<file path="src/rtl/dmem_pkg.sv">
// Shared types and constants for the data-memory arbiter.
package dmem_pkg;

  localparam int ADDR_W_DEF = 5;
  localparam int DATA_W_DEF = 8;
  localparam int RAM_AW_DEF = 4;

  // Address bit that routes an access to the I/O region instead of RAM.
  localparam logic [4:0] IO_BASE = 5'h10;

  typedef enum logic {
    ST_IDLE   = 1'b0,
    ST_ACCESS = 1'b1
  } state_t;

  typedef enum logic {
    PORT_M0 = 1'b0,
    PORT_M1 = 1'b1
  } port_t;

endpackage

</file>
<file path="src/rtl/dmem_rr_arb2.sv">
// Two-way round-robin arbiter. On a tie the port that did not win last time
// is chosen; a lone requester always wins. The pointer starts at m1 so m0
// takes the first tie after reset.
module rr_arb2
  import dmem_pkg::*;
(
  input  logic       clk_i,
  input  logic       rst_i,
  input  logic [1:0] req_i,
  output logic       valid_o,
  output port_t      winner_o
);

  port_t r_last_gnt;

  // Pick a winner from the current requests and the last-grant pointer.
  always_comb begin
    // NOTE: every output of a combinational block gets a default first so no
    // path through the block leaves it unassigned and infers a latch.
    valid_o  = |req_i;
    winner_o = PORT_M0;
    if (req_i == 2'b11)
      winner_o = (r_last_gnt == PORT_M1) ? PORT_M0 : PORT_M1;
    else if (req_i[1])
      winner_o = PORT_M1;
  end

  // Remember the most recent winner for the next tie.
  always_ff @(posedge clk_i) begin
    // NOTE: clocked state uses non-blocking assignments so every register
    // samples pre-edge values regardless of block evaluation order.
    if (!rst_i)
      r_last_gnt <= PORT_M1;
    else if (valid_o)
      r_last_gnt <= winner_o;
  end

endmodule

</file>
<file path="src/rtl/dmem_arbiter.sv">
// Two-master data-memory arbiter. Each accepted request becomes a single
// ACCESS cycle that drives either the RAM or the I/O region; read data is
// captured at the end of that cycle and returned with a one-cycle rvalid.
module dmem_arbiter
  import dmem_pkg::*;
#(
  parameter int ADDR_W = ADDR_W_DEF,
  parameter int DATA_W = DATA_W_DEF,
  parameter int RAM_AW = RAM_AW_DEF
) (
  input  logic              clk_i,
  input  logic              rst_i,
  input  logic              m0_req_i,
  input  logic              m0_we_i,
  input  logic [ADDR_W-1:0] m0_addr_i,
  input  logic [DATA_W-1:0] m0_wdata_i,
  input  logic              m1_req_i,
  input  logic              m1_we_i,
  input  logic [ADDR_W-1:0] m1_addr_i,
  input  logic [DATA_W-1:0] m1_wdata_i,
  output logic              m0_gnt_o,
  output logic              m0_rvalid_o,
  output logic [DATA_W-1:0] m0_rdata_o,
  output logic              m1_gnt_o,
  output logic              m1_rvalid_o,
  output logic [DATA_W-1:0] m1_rdata_o,
  output logic [RAM_AW-1:0] ram_address_o,
  output logic [DATA_W-1:0] ram_data_o,
  output logic              ram_we_o,
  input  logic [DATA_W-1:0] ram_data_i,
  output logic [3:0]        io_addr_o,
  output logic [DATA_W-1:0] io_wdata_o,
  output logic              io_we_o,
  output logic              io_re_o,
  input  logic [DATA_W-1:0] io_rdata_i
);

  state_t              r_state;
  state_t              w_state_nxt;
  port_t               r_owner;
  logic                r_we;
  logic [ADDR_W-1:0]   r_addr;
  logic [DATA_W-1:0]   r_wdata;
  logic                r_m0_rvalid;
  logic                r_m1_rvalid;
  logic [DATA_W-1:0]   r_m0_rdata;
  logic [DATA_W-1:0]   r_m1_rdata;

  logic                w_access;
  logic                w_active;
  logic                w_is_io;
  logic [1:0]          w_req_eff;
  logic                w_arb_valid;
  port_t               w_winner;
  logic [DATA_W-1:0]   w_rd_data;

  assign w_access = (r_state == ST_ACCESS);
  // Strobes are cut while reset is asserted so an interrupted write never
  // lands at the reset edge.
  assign w_active = w_access & rst_i;
  assign w_is_io  = |(r_addr & ADDR_W'(IO_BASE));
  assign w_rd_data = w_is_io ? io_rdata_i : ram_data_i;

  // The owner's request is still visible during its own grant cycle; it was
  // already consumed, so it must not compete again.
  assign w_req_eff[0] = m0_req_i & ~(w_access & (r_owner == PORT_M0));
  assign w_req_eff[1] = m1_req_i & ~(w_access & (r_owner == PORT_M1));

  rr_arb2 u_arb (
    .clk_i    (clk_i),
    .rst_i    (rst_i),
    .req_i    (w_req_eff),
    .valid_o  (w_arb_valid),
    .winner_o (w_winner)
  );

  // State register.
  always_ff @(posedge clk_i) begin
    if (!rst_i)
      r_state <= ST_IDLE;
    else
      r_state <= w_state_nxt;
  end

  // Next state: any accepted request starts (or continues) an ACCESS cycle.
  always_comb begin
    w_state_nxt = r_state;
    case (r_state)
      ST_IDLE:   if (w_arb_valid) w_state_nxt = ST_ACCESS;
      ST_ACCESS: w_state_nxt = w_arb_valid ? ST_ACCESS : ST_IDLE;
      default:   w_state_nxt = ST_IDLE;
    endcase
  end

  // Latch the winning operation and return read data one cycle after ACCESS.
  always_ff @(posedge clk_i) begin
    if (!rst_i) begin
      r_owner     <= PORT_M0;
      r_we        <= 1'b0;
      r_addr      <= '0;
      r_wdata     <= '0;
      r_m0_rvalid <= 1'b0;
      r_m1_rvalid <= 1'b0;
      r_m0_rdata  <= '0;
      r_m1_rdata  <= '0;
    end else begin
      if (w_arb_valid) begin
        r_owner <= w_winner;
        r_we    <= (w_winner == PORT_M1) ? m1_we_i    : m0_we_i;
        r_addr  <= (w_winner == PORT_M1) ? m1_addr_i  : m0_addr_i;
        r_wdata <= (w_winner == PORT_M1) ? m1_wdata_i : m0_wdata_i;
      end
      r_m0_rvalid <= w_access & ~r_we & (r_owner == PORT_M0);
      r_m1_rvalid <= w_access & ~r_we & (r_owner == PORT_M1);
      if (w_access && !r_we && r_owner == PORT_M0) r_m0_rdata <= w_rd_data;
      if (w_access && !r_we && r_owner == PORT_M1) r_m1_rdata <= w_rd_data;
    end
  end

  // Route the latched operation to exactly one region; the other stays at 0.
  always_comb begin
    ram_address_o = '0;
    ram_data_o    = '0;
    ram_we_o      = 1'b0;
    io_addr_o     = '0;
    io_wdata_o    = '0;
    io_we_o       = 1'b0;
    io_re_o       = 1'b0;
    if (w_active) begin
      if (w_is_io) begin
        io_addr_o  = r_addr[3:0];
        io_wdata_o = r_wdata;
        io_we_o    = r_we;
        io_re_o    = ~r_we;
      end else begin
        ram_address_o = r_addr[RAM_AW-1:0];
        ram_data_o    = r_wdata;
        ram_we_o      = r_we;
      end
    end
  end

  assign m0_gnt_o    = w_access & (r_owner == PORT_M0);
  assign m1_gnt_o    = w_access & (r_owner == PORT_M1);
  assign m0_rvalid_o = r_m0_rvalid;
  assign m1_rvalid_o = r_m1_rvalid;
  assign m0_rdata_o  = r_m0_rdata;
  assign m1_rdata_o  = r_m1_rdata;

endmodule

</file>
<file path="config.mk">
export PLATFORM = ihp-sg13g2
export DESIGN_NAME = dmem_arbiter
export DESIGN_NICKNAME = d
export VERILOG_FILES = /design/src/rtl/dmem_pkg.sv /design/src/rtl/dmem_rr_arb2.sv /design/src/rtl/dmem_arbiter.sv
export SDC_FILE = /design/constraint.sdc
export NUM_CORES = 1
export LEC_CHECK = 0
export ABC_AREA = 1
export BUFFER_PORTS_ARGS = -buffer_cell sg13g2_buf_2
export CAP_MARGIN = 15
export CORE_MARGIN = 20
export CORE_UTILIZATION = 30
export DETAILED_ROUTE_END_ITERATION = 7
export SYNTH_ARGS = -nofsm -noshare
export SYNTH_HDL_FRONTEND = slang
export SYNTH_SLANG_ARGS = --single-unit
export TNS_END_PERCENT = 50
</file>
<file path="constraint.sdc">
create_clock -name clk_i -period 1 [get_ports clk_i]
set_input_delay 0.2 -clock clk_i [delete_from_list [all_inputs] [get_ports clk_i]]
set_output_delay 0.2 -clock clk_i [all_outputs]
set_load 0.05 [all_outputs]
</file>
==> results of run 1 <==
==> placed cells by master (no fill, tap or decap), types with 2 or more instances in the layout <==
| cell type | count |
|---|---|
| tiehi | 35 |
| nor2_1 | 2 |
| nor3_2 | 11 |
| nor2_2 | 14 |
| buf_1 | 20 |
| nand2_2 | 15 |
| buf_4 | 23 |
| a21oi_1 | 18 |
| o21ai_1 | 16 |
| nand2_1 | 23 |
| dfrbpq_2 | 3 |
| mux2_1 | 8 |
| buf_2 | 76 |
| inv_1 | 65 |
| nand3_1 | 44 |
| dfrbpq_1 | 32 |
| buf_8 | 20 |
| nor3_1 | 2 |
==> worst reg2reg max path, stage delays in order, from the launching register on <==
cell,delay (ns)
dfrbpq_2,0.20
buf_1,0.08
nand2_2,0.04
nand2_2,0.09
inv_4,0.07
nand2_2,0.09
buf_8,0.11
nand2_2,0.03
nand3_1,0.09
nand2_1,0.04
==> how the worst max path moves through the flow <==
stage / from / slack (ns) / cells after the start / endpoint
CTS: r_addr[4] / -0.15 / 4 / io_re_o
global placement: rst_i / 0.02 / 5 / io_wdata_o[3]
global route: r_addr[4] / -0.19 / 5 / io_addr_o[1]
finish: r_addr[4] / -0.12 / 5 / io_addr_o[1]
detailed placement: rst_i / -0.03 / 5 / io_wdata_o[4]
floorplan: rst_i / -0.13 / 4 / io_addr_o[0]
==> power by group <==
group / switching, mW / internal, mW
logic: 0.393 / 0.242
registers: 0.0386 / 2.03
clock network: 0.339 / 0.344
total: 0.771 / 2.61
==> layout make-up <==
class / instances / area (sq um) / share of cell area (%)
Clock inverter: 5 / 27.2 / 0.490
Inverter: 62 / 345 / 6.20
Tie cell: 35 / 254 / 4.57
Timing Repair Buffer: 130 / 1510 / 27.2
Clock buffer: 9 / 131 / 2.35
Sequential cell: 35 / 1720 / 31.0
Multi-Input combinational cell: 155 / 1570 / 28.3
==> per-layer routing <==
| layer | GRT usage (%) | vias to the layer above |
|---|---|---|
| Metal1 | - | 1157 |
| Metal3 | 9.58 | 30 |
| Metal5 | 0 | - |
| Metal4 | 0 | 0 |
| Metal2 | 13.5 | 887 |
==> repair_timing <==
action | CTS | global route
setup buffers | 0 | 2
pin swaps | 1 | 2
resized for setup | 65 | 13
endpoints found under the hold margin | 0 | 0
endpoints found under the setup margin | 27 | 41
==> metrics by stage <==
step / util (%) / setup WS [ns] / cells / hold WS (ns)
after floorplan: - / -0.135 / 304 / 0.275
after global placement: 42.4 / 0.0206 / 415 / 0.275
after detailed placement: 42.4 / -0.0313 / 415 / 0.280
after CTS: 47.0 / -0.153 / 429 / 0.207
after global routing: 47.6 / -0.190 / 431 / 0.216
final: 47.6 / -0.117 / 431 / 0.218
==> state kept, by name (all words and copies together) (netlist names), 5 cells and up <==
| signal | count |
|---|---|
| m0_rdata_o | 8 |
| m1_rdata_o | 8 |
| r_wdata | 8 |
| r_addr | 5 |
==> cell families after synthesis <==
| group | share of synthesized area, % |
|---|---|
| AND/OR/NAND/NOR | 26.2 |
| flip-flops | 46.4 |
| other | 0.196 |
| multiplexers | 3.93 |
| buffers and inverters | 14.6 |
| AO/OA/AOI/OAI | 8.73 |
==> flow_summary.toml, run 1 <==
[critical_path]
cp.arrival_ns = 0.92
max_stage_delay_ns = 0.22
r2r_start = "r_state"
crit_fanout = 5
critPathTopFamily = "buffers and inverters"
cp-end-kind = "output pin"
startpoint_type = "flop"
worstPathRequired_ns = 0.80
crit_slowest_cell = "dfrbpq_2"
rr_worst_depth = 9
crit_buf_inv = 3
critPathKind = "reg -> out"
r2r_end = "r_wdata[7]"
regToRegSetupSlack_ns = 0.04
crit_chain = "nand3_1, buf_2, buf_4, nor2_2, buf_8"

[drt]
drt-metal2-wl_mm = 4.77
num_vias = 2074
drt_first_pass_iters = 4
ant_nets = 0
avgViaCountPerCell = 4.81
drt_iter0_markers = 121
drc = 0
wl_per_cell_microns = 21.5
route.metal4.wl_microns = 83
highest_layer = "Metal4"
wirelength_mm = 9.29
metal3WireLength_mm = 4.44

[logic_synthesis]
syn_avg_cell_area_sq_um = 13.7
synth_ff_type = "dfrbpq_1"
yosysSeqAreaShare_pct = 46.4
syn_area_sq_mm = 0.00370
netlist-cell-type-count = 18
syn_inst = 270
ys_ff_latch = 35
yosysWarnings = 1
yosysTopAreaCellShare_pct = 46.4
synth.largest_area_cell = "dfrbpq_1"
synth.area.top_cells = "dfrbpq_1 (46%), nand3_1 (11%), inv_1 (8.8%), nand2_1 (4.7%), a21oi_1 (4.4%)"
yosysMostFrequentCell = "inv_1"
synth_commonest_cells = "inv_1 (60), nand3_1 (44), dfrbpq_1 (35)"

[clock_network]
insertion_delay_ns = 0.23
cts_tree = "built"
clock_path_buffers = 2
cts.sinks = 35
cts_buffers = 9
cts_max_level = 3
clk_pin_slew_ns = 0.04
cts_hold_buffers = 0
clockRootBuffer = "buf_4"

[sta]
rsz0062_at_grt = "true"
tightest_slew_ns = 0.209
finalClockSkew_ns = 0.00363
timing.final.crit_share_pct = 112
setup_tns_ns = -2.10
finalCriticalPeriod_ns = 1.12
setup_viol = 27
drv_fanout = 0
fin_ws_ns = -0.117
slew_violations = 0
hold_viol = 0
achievable-frequency_ghz = 0.895
relSlewSlack_pct = 91.7

[place]
dp_hpwl_mm = 7.56
place_area_sq_mm = 0.00496
place_congestion = 0.529
port_buffers = 94

[floorplan]
initial_core_util_pct = 31.6
die_h_microns = 151
io-pin-count = 95
fp.dieArea_sq_mm = 0.0228
core-area_sq_mm = 0.0117
rows = 28
die_width_microns = 151
nWellTaps = 0

[power]
power.leakage_nw = 415
finalPower_mw = 3.39
peakVddDrop_mv = 6.56
powerDensity_mw_per_mm2 = 609

[global_routing]
grt_use_total_pct = 5.67
antenna_found_initial = 0
grt_pass1_wl_mm = 14.1
grt_overflow = 0
grt_pass1_vias = 2258
grt_max_degree = 9

[outcome]
failed_checks = "negative setup slack"
status = "finished, violations left"

[finish]
syn2layout_area_growth_pct = 50.3
drive_above_1_share_pct = 38.3
fin_area_sq_mm = 0.00556
fillers = 736
antennaDiodeCount = 0
layout.nets = 476

[hold_path]
hold_end = "r_wdata[1]"
hold_path_class = "in -> reg"
worstHoldStart = "m0_wdata_i[1]"
hold_depth = 5

[flow_run]
max_cap_violations = 0
No activity file was read; power rests on OpenSTA's default activity.
==> inputs of run 2 (changes only) <==
--- a/config.mk
+++ b/config.mk
@@ -11,7 +11,9 @@
 export CORE_MARGIN = 20
 export CORE_UTILIZATION = 30
 export DETAILED_ROUTE_END_ITERATION = 7
+export REMOVE_ABC_BUFFERS = 1
 export SYNTH_ARGS = -nofsm -noshare
 export SYNTH_HDL_FRONTEND = slang
+export SYNTH_HIERARCHICAL = 1
 export SYNTH_SLANG_ARGS = --single-unit
 export TNS_END_PERCENT = 50
==> run 2 against run 1 <==
  * The run still ends with negative setup slack unresolved
  * Final area is 8.8% higher
  * Maximum frequency is 7.4% lower
  * Die area is 4.7% higher
  * Largest power group unchanged
  * Critical endpoint is now io_wdata_o[4]
  * Critical path type unchanged
  * Global-route usage is 0.20 points higher
  * Highest routed layer unchanged
  * Area after synthesis is 6.4% higher
  * Wire length is 15% higher
  * Sequential power hardly changed
  * Flip-flop and latch count stayed put
  * Utilization is 0.71 points higher
  * Worst hold slack worse by 0.048 ns
==> flow_summary.toml, run 2 <==
[outcome]
status = "finished, violations left"
failed_checks = "negative setup slack"

[drt]
drc = 0
drt_first_pass_iters = 4
ant_nets = 0
drt_iter0_markers = 115
wirelength_mm = 10.6
drt-metal2-wl_mm = 5.42
num_vias = 2273
metal3WireLength_mm = 5.08
wl_per_cell_microns = 22.1
route.metal4.wl_microns = 135
avgViaCountPerCell = 4.72

[floorplan]
initial_core_util_pct = 31.4
fp.dieArea_sq_mm = 0.0239
core-area_sq_mm = 0.0125
die_h_microns = 155
rows = 29
die_width_microns = 155
io-pin-count = 95
nWellTaps = 0

[clock_network]
cts_buffers = 9
cts_tree = "built"
cts.sinks = 35
clockRootBuffer = "buf_4"
clk_pin_slew_ns = 0.04
cts_hold_buffers = 0
clock_path_buffers = 2
insertion_delay_ns = 0.22
cts_max_level = 3

[sta]
setup_tns_ns = -5.34
hold_viol = 0
rsz0062_at_grt = "true"
achievable-frequency_ghz = 0.828
setup_viol = 43
slew_violations = 0
relSlewSlack_pct = 89.2
finalCriticalPeriod_ns = 1.21
fin_ws_ns = -0.207
timing.final.crit_share_pct = 121
drv_fanout = 0
hold-worst-slack_ns = 0.169
tightest_slew_ns = 0.270
finalClockSkew_ns = 0.00252

[logic_synthesis]
synth_commonest_cells = "nand2_1 (110), nor2_1 (43), dfrbpq_1 (35)"
syn_area_sq_mm = 0.00393
yosysWarnings = 4
ys_ff_latch = 35
yosysSeqAreaShare_pct = 43.6
synth.largest_area_cell = "dfrbpq_1"
syn_inst = 312
syn_avg_cell_area_sq_um = 12.6
synth.area.top_cells = "dfrbpq_1 (44%), nand2_1 (20%), nor2_1 (7.9%), a21oi_1 (5.5%), inv_1 (4.4%)"
yosysMostFrequentCell = "nand2_1"
yosysTopAreaCellShare_pct = 43.6
synth_ff_type = "dfrbpq_1"
netlist-cell-type-count = 20

[place]
place_congestion = 0.588
pre_cts_slack_ns = -0.0715
placed_cells = 462
dp_hpwl_mm = 8.38
port_buffers = 94

[global_routing]
grt_pass1_wl_mm = 15.4
grt_use_total_pct = 5.87
grt_overflow = 0
grt_pass1_vias = 2378
antenna_found_initial = 0
grt_max_degree = 9

[finish]
regArea_sq_mm = 0.00172
layout_common_cells = "nand2_1 (110), buf_2 (78), buf_8 (39)"
layout.cells.non_filler = 482
drive_above_1_share_pct = 36.7
layout_commonest_cell = "nand2_1"
layout.nets = 527
fillers = 782
multi_input_area_sq_mm = 0.00188
syn2layout_area_growth_pct = 53.7
antennaDiodeCount = 0

[critical_path]
crit_fanout = 6
worstPathRequired_ns = 0.80
crit_slowest_cell = "dfrbpq_2"
path_common_cell = "buf_8"
startpoint_type = "flop"
cp-end-kind = "output pin"
cp.arrival_ns = 1.01
critPathKind = "reg -> out"
max_stage_delay_ns = 0.21
crit_chain = "buf_8, nand2_2, inv_2, nand2_2, buf_4, buf_8, nor2_2, buf_8"

[power]
finalPower_mw = 3.53
power.leakage_nw = 447
powerDensity_mw_per_mm2 = 584
peakVddDrop_mv = 9.26

[flow_run]
max_cap_violations = 0

[hold_path]
hold_path_class = "in -> reg"
## run 2: cell count changes after synthesis, sizes merged, moves of 9 or more
cell / previous run / this run
nand2b: 0 / 9
nor3: 13 / 1
nor2b: 0 / 10
inv: 62 / 38
nand2: 38 / 118
nand3: 44 / 1
nor2: 16 / 45
## run 2: final timing paths
| kind | depth (start not counted) | end | slack [ns] | from |
|---|---|---|---|---|
| max | 8 | io_wdata_o[4] | -0.21 | r_state |
| min reg2reg | 2 | m1_rdata_o[4] | 0.30 | m1_rdata_o[4] |
| max reg2reg | 11 | r_addr[2] | -0.08 | r_state |
| min | 3 | r_wdata[3] | 0.17 | m0_wdata_i[3] |
## run 2: final cells by class
| type | count | share of cell area (%) |
|---|---|---|
| Clock buffer | 9 | 2.16 |
| Clock inverter | 5 | 0.450 |
| Inverter | 38 | 3.96 |
| Multi-Input combinational cell | 223 | 31.0 |
| Sequential cell | 35 | 28.4 |
| Tie cell | 35 | 4.20 |
| Timing Repair Buffer | 137 | 29.8 |
## run 2: repair_timing
| action | 4_1_cts | 5_1_grt |
|---|---|---|
| gates resized for setup | 53 | 48 |
| setup buffers | 3 | 3 |
| pin swaps | 0 | 2 |
| setup endpoints to repair | 45 | 55 |
## run 2: worst max-delay path: cells and delay by family (launching register included)
family        cells  cell delay [ns]
simple gates      3             0.17
flops             1             0.21
buf+inv           5             0.42
## run 2: logic make-up after synthesis
family	share of synthesized area, %
buffers and inverters	11.0
AOI/OAI and AO/OA	8.99
other	0.369
DFF	43.6
and+or+nand+nor	36.0
## run 2: per-layer routing
metal | up-vias | track usage [%] | share of wire [%]
Metal5 | - | 0 | 0
Metal1 | 1265 | - | -
Metal3 | 23 | 10.5 | 48
Metal4 | 0 | 0 | 1.3
Metal2 | 985 | 13.3 | 51
## run 2: power breakdown
part	internal (mW)	switching, mW	total (mW)
sequential	2.02	0.0486	2.07
clock	0.344	0.338	0.682
combinational	0.337	0.441	0.778
## run 2: metrics by stage
step,util [%],instance area [sq um]
finish,48.3,6050
detailed placement,41.8,5230
global placement,41.8,5230
floorplan,-,3980
global route,48.3,6050
CTS,45.6,5710
==> inputs of run 3 (changes only) <==
--- a/config.mk
+++ b/config.mk
@@ -8,7 +8,7 @@
 export ABC_AREA = 1
 export BUFFER_PORTS_ARGS = -buffer_cell sg13g2_buf_2
 export CAP_MARGIN = 15
-export CORE_MARGIN = 20
+export CORE_MARGIN = 24
 export CORE_UTILIZATION = 30
 export DETAILED_ROUTE_END_ITERATION = 7
 export REMOVE_ABC_BUFFERS = 1
==> run 3 against run 2 <==
  * The flow still finishes with violations (negative setup slack)
  * Worst hold slack got worse by 0.0067 ns
  * Clock skew rose by 0.00073 ns
  * Power rose by 0.89%
  * Clock-buffer cell count did not move
  * First-iteration DRC count rose by 15%
  * Final area rose by 0.45%
  * Final cell count rose by 0.21%
  * Largest cell class unchanged
  * Largest power group unchanged
==> flow_summary.toml, run 3 (synthesized netlist as in run 2, its figures left out) <==
[floorplan]
core-area_sq_mm = 0.0125
fp.dieArea_sq_mm = 0.0264
initial_core_util_pct = 31.4
die_h_microns = 163
nWellTaps = 0
rows = 29
die_width_microns = 163
io-pin-count = 95

[critical_path]
critPathKind = "reg -> out"
cp-end-kind = "output pin"
worstPathRequired_ns = 0.80
path_common_cell = "buf_8"
crit_chain = "buf_8, nand2_2, inv_2, nand2_2, buf_8, buf_4, nor2_2, buf_8"
crit_fanout = 5
max_stage_delay_ns = 0.20
startpoint_type = "flop"
rr_worst_depth = 13
crit_slowest_cell = "dfrbpq_2"
cp.arrival_ns = 1.00

[power]
peakVddDrop_mv = 8.28
power.leakage_nw = 445
powerDensity_mw_per_mm2 = 587

[sta]
setup_viol = 44
timing.final.crit_share_pct = 120
tightest_slew_ns = 0.282
fin_ws_ns = -0.204
relSlewSlack_pct = 88.8
drv_fanout = 0
hold_viol = 0
finalClockSkew_ns = 0.00325
finalCriticalPeriod_ns = 1.20
rsz0062_at_grt = "true"
slew_violations = 0
achievable-frequency_ghz = 0.831

[outcome]
status = "finished, violations left"
failed_checks = "negative setup slack"

[drt]
avgViaCountPerCell = 4.63
drt_first_pass_iters = 4
drc = 0
num_vias = 2238
drt-metal2-wl_mm = 5.51
wl_per_cell_microns = 22.7
route.metal4.wl_microns = 77
drt_iter0_markers = 132
metal3WireLength_mm = 5.37
wirelength_mm = 11.0
ant_nets = 0

[finish]
drive_above_1_share_pct = 37.1
antennaDiodeCount = 0
layout.nets = 528
fin_area_sq_mm = 0.00607
layout.cells.non_filler = 483
layout_commonest_cell = "nand2_1"
finish.utilization_pct = 48.5
layout_common_cells = "nand2_1 (108), buf_2 (74), buf_8 (39)"
multi_input_area_sq_mm = 0.00189
regArea_sq_mm = 0.00172
fillers = 778
syn2layout_area_growth_pct = 54.4

[hold_path]
hold_depth = 3
hold_path_class = "in -> reg"

[global_routing]
grt_max_degree = 9
antenna_found_initial = 0
grt_use_total_pct = 5.54
grt_pass1_wl_mm = 15.8
grt_overflow = 0
grt_pass1_vias = 2335

[clock_network]
cts_buffers = 9
clock_path_buffers = 2
insertion_delay_ns = 0.23
cts_tree = "built"
clockRootBuffer = "buf_4"
clk_pin_slew_ns = 0.04
cts_max_level = 3
cts_hold_buffers = 0
cts.sinks = 35

[place]
placed_cells = 463
port_buffers = 94
place_area_sq_mm = 0.00520
dp_hpwl_mm = 8.52
place_congestion = 0.573

[flow_run]
max_cap_violations = 0
## run 3: cell types whose count changed in the layout (fill, tap and decap cells not counted), sizes merged
cell	before	now
buf	146	147
## run 3: repair_timing
action                                  4_1_cts  5_1_grt
endpoints found under the setup margin       43       60
gates resized for setup                      96       14
gates cloned                                  0        0
pin swaps                                     2        6
setup buffers                                 3        3
## run 3: final timing paths
path | start | endpoint | slack, ns
max | r_state | ram_address_o[1] | -0.20
min | m0_addr_i[4] | r_addr[4] | 0.16
max reg2reg | r_state | r_we | -0.11
min reg2reg | m1_rdata_o[7] | m1_rdata_o[7] | 0.31
## run 3: routing by layer
layer | global-route usage (%) | share of wire, %
Metal2 | 12.6 | 50
Metal5 | 0 | 0
Metal3 | 9.80 | 49
Metal4 | 0 | 0.70
## run 3: per-stage QoR
stage          power (mW)  hold slack, ns  setup WS (ns)  TNS, ns
2_1_floorplan        2.49           0.266         -0.459   -10.98
3_3_place_gp         2.76           0.292        -0.0577   -0.969
3_5_place_dp         2.77           0.295        -0.0823    -1.29
4_1_cts              3.56           0.148         -0.183    -5.45
5_1_grt              3.74           0.149         -0.264    -9.93
6_report             3.56           0.162         -0.204    -6.07
## run 3: final cells by class
class | count | area share [%]
clock buffers | 9 | 2.15
clock inverters | 5 | 0.448
inverters | 38 | 3.97
multi-input cells | 223 | 31.2
flip-flops and latches | 35 | 28.3
tie cells | 35 | 4.18
repair buffers | 138 | 29.8
## run 3: worst max-delay path: cells and delay by family (launching register included)
kind                   cells  cell delay [ns]
buffers and inverters      5             0.39
and+or+nand+nor            3             0.18
DFF                        1             0.20
## run 3: where the power goes
| part | switching (mW) | internal [mW] |
|---|---|---|
| Clock | 0.346 | 0.344 |
| Sequential | 0.0500 | 2.02 |
| Combinational | 0.448 | 0.352 |
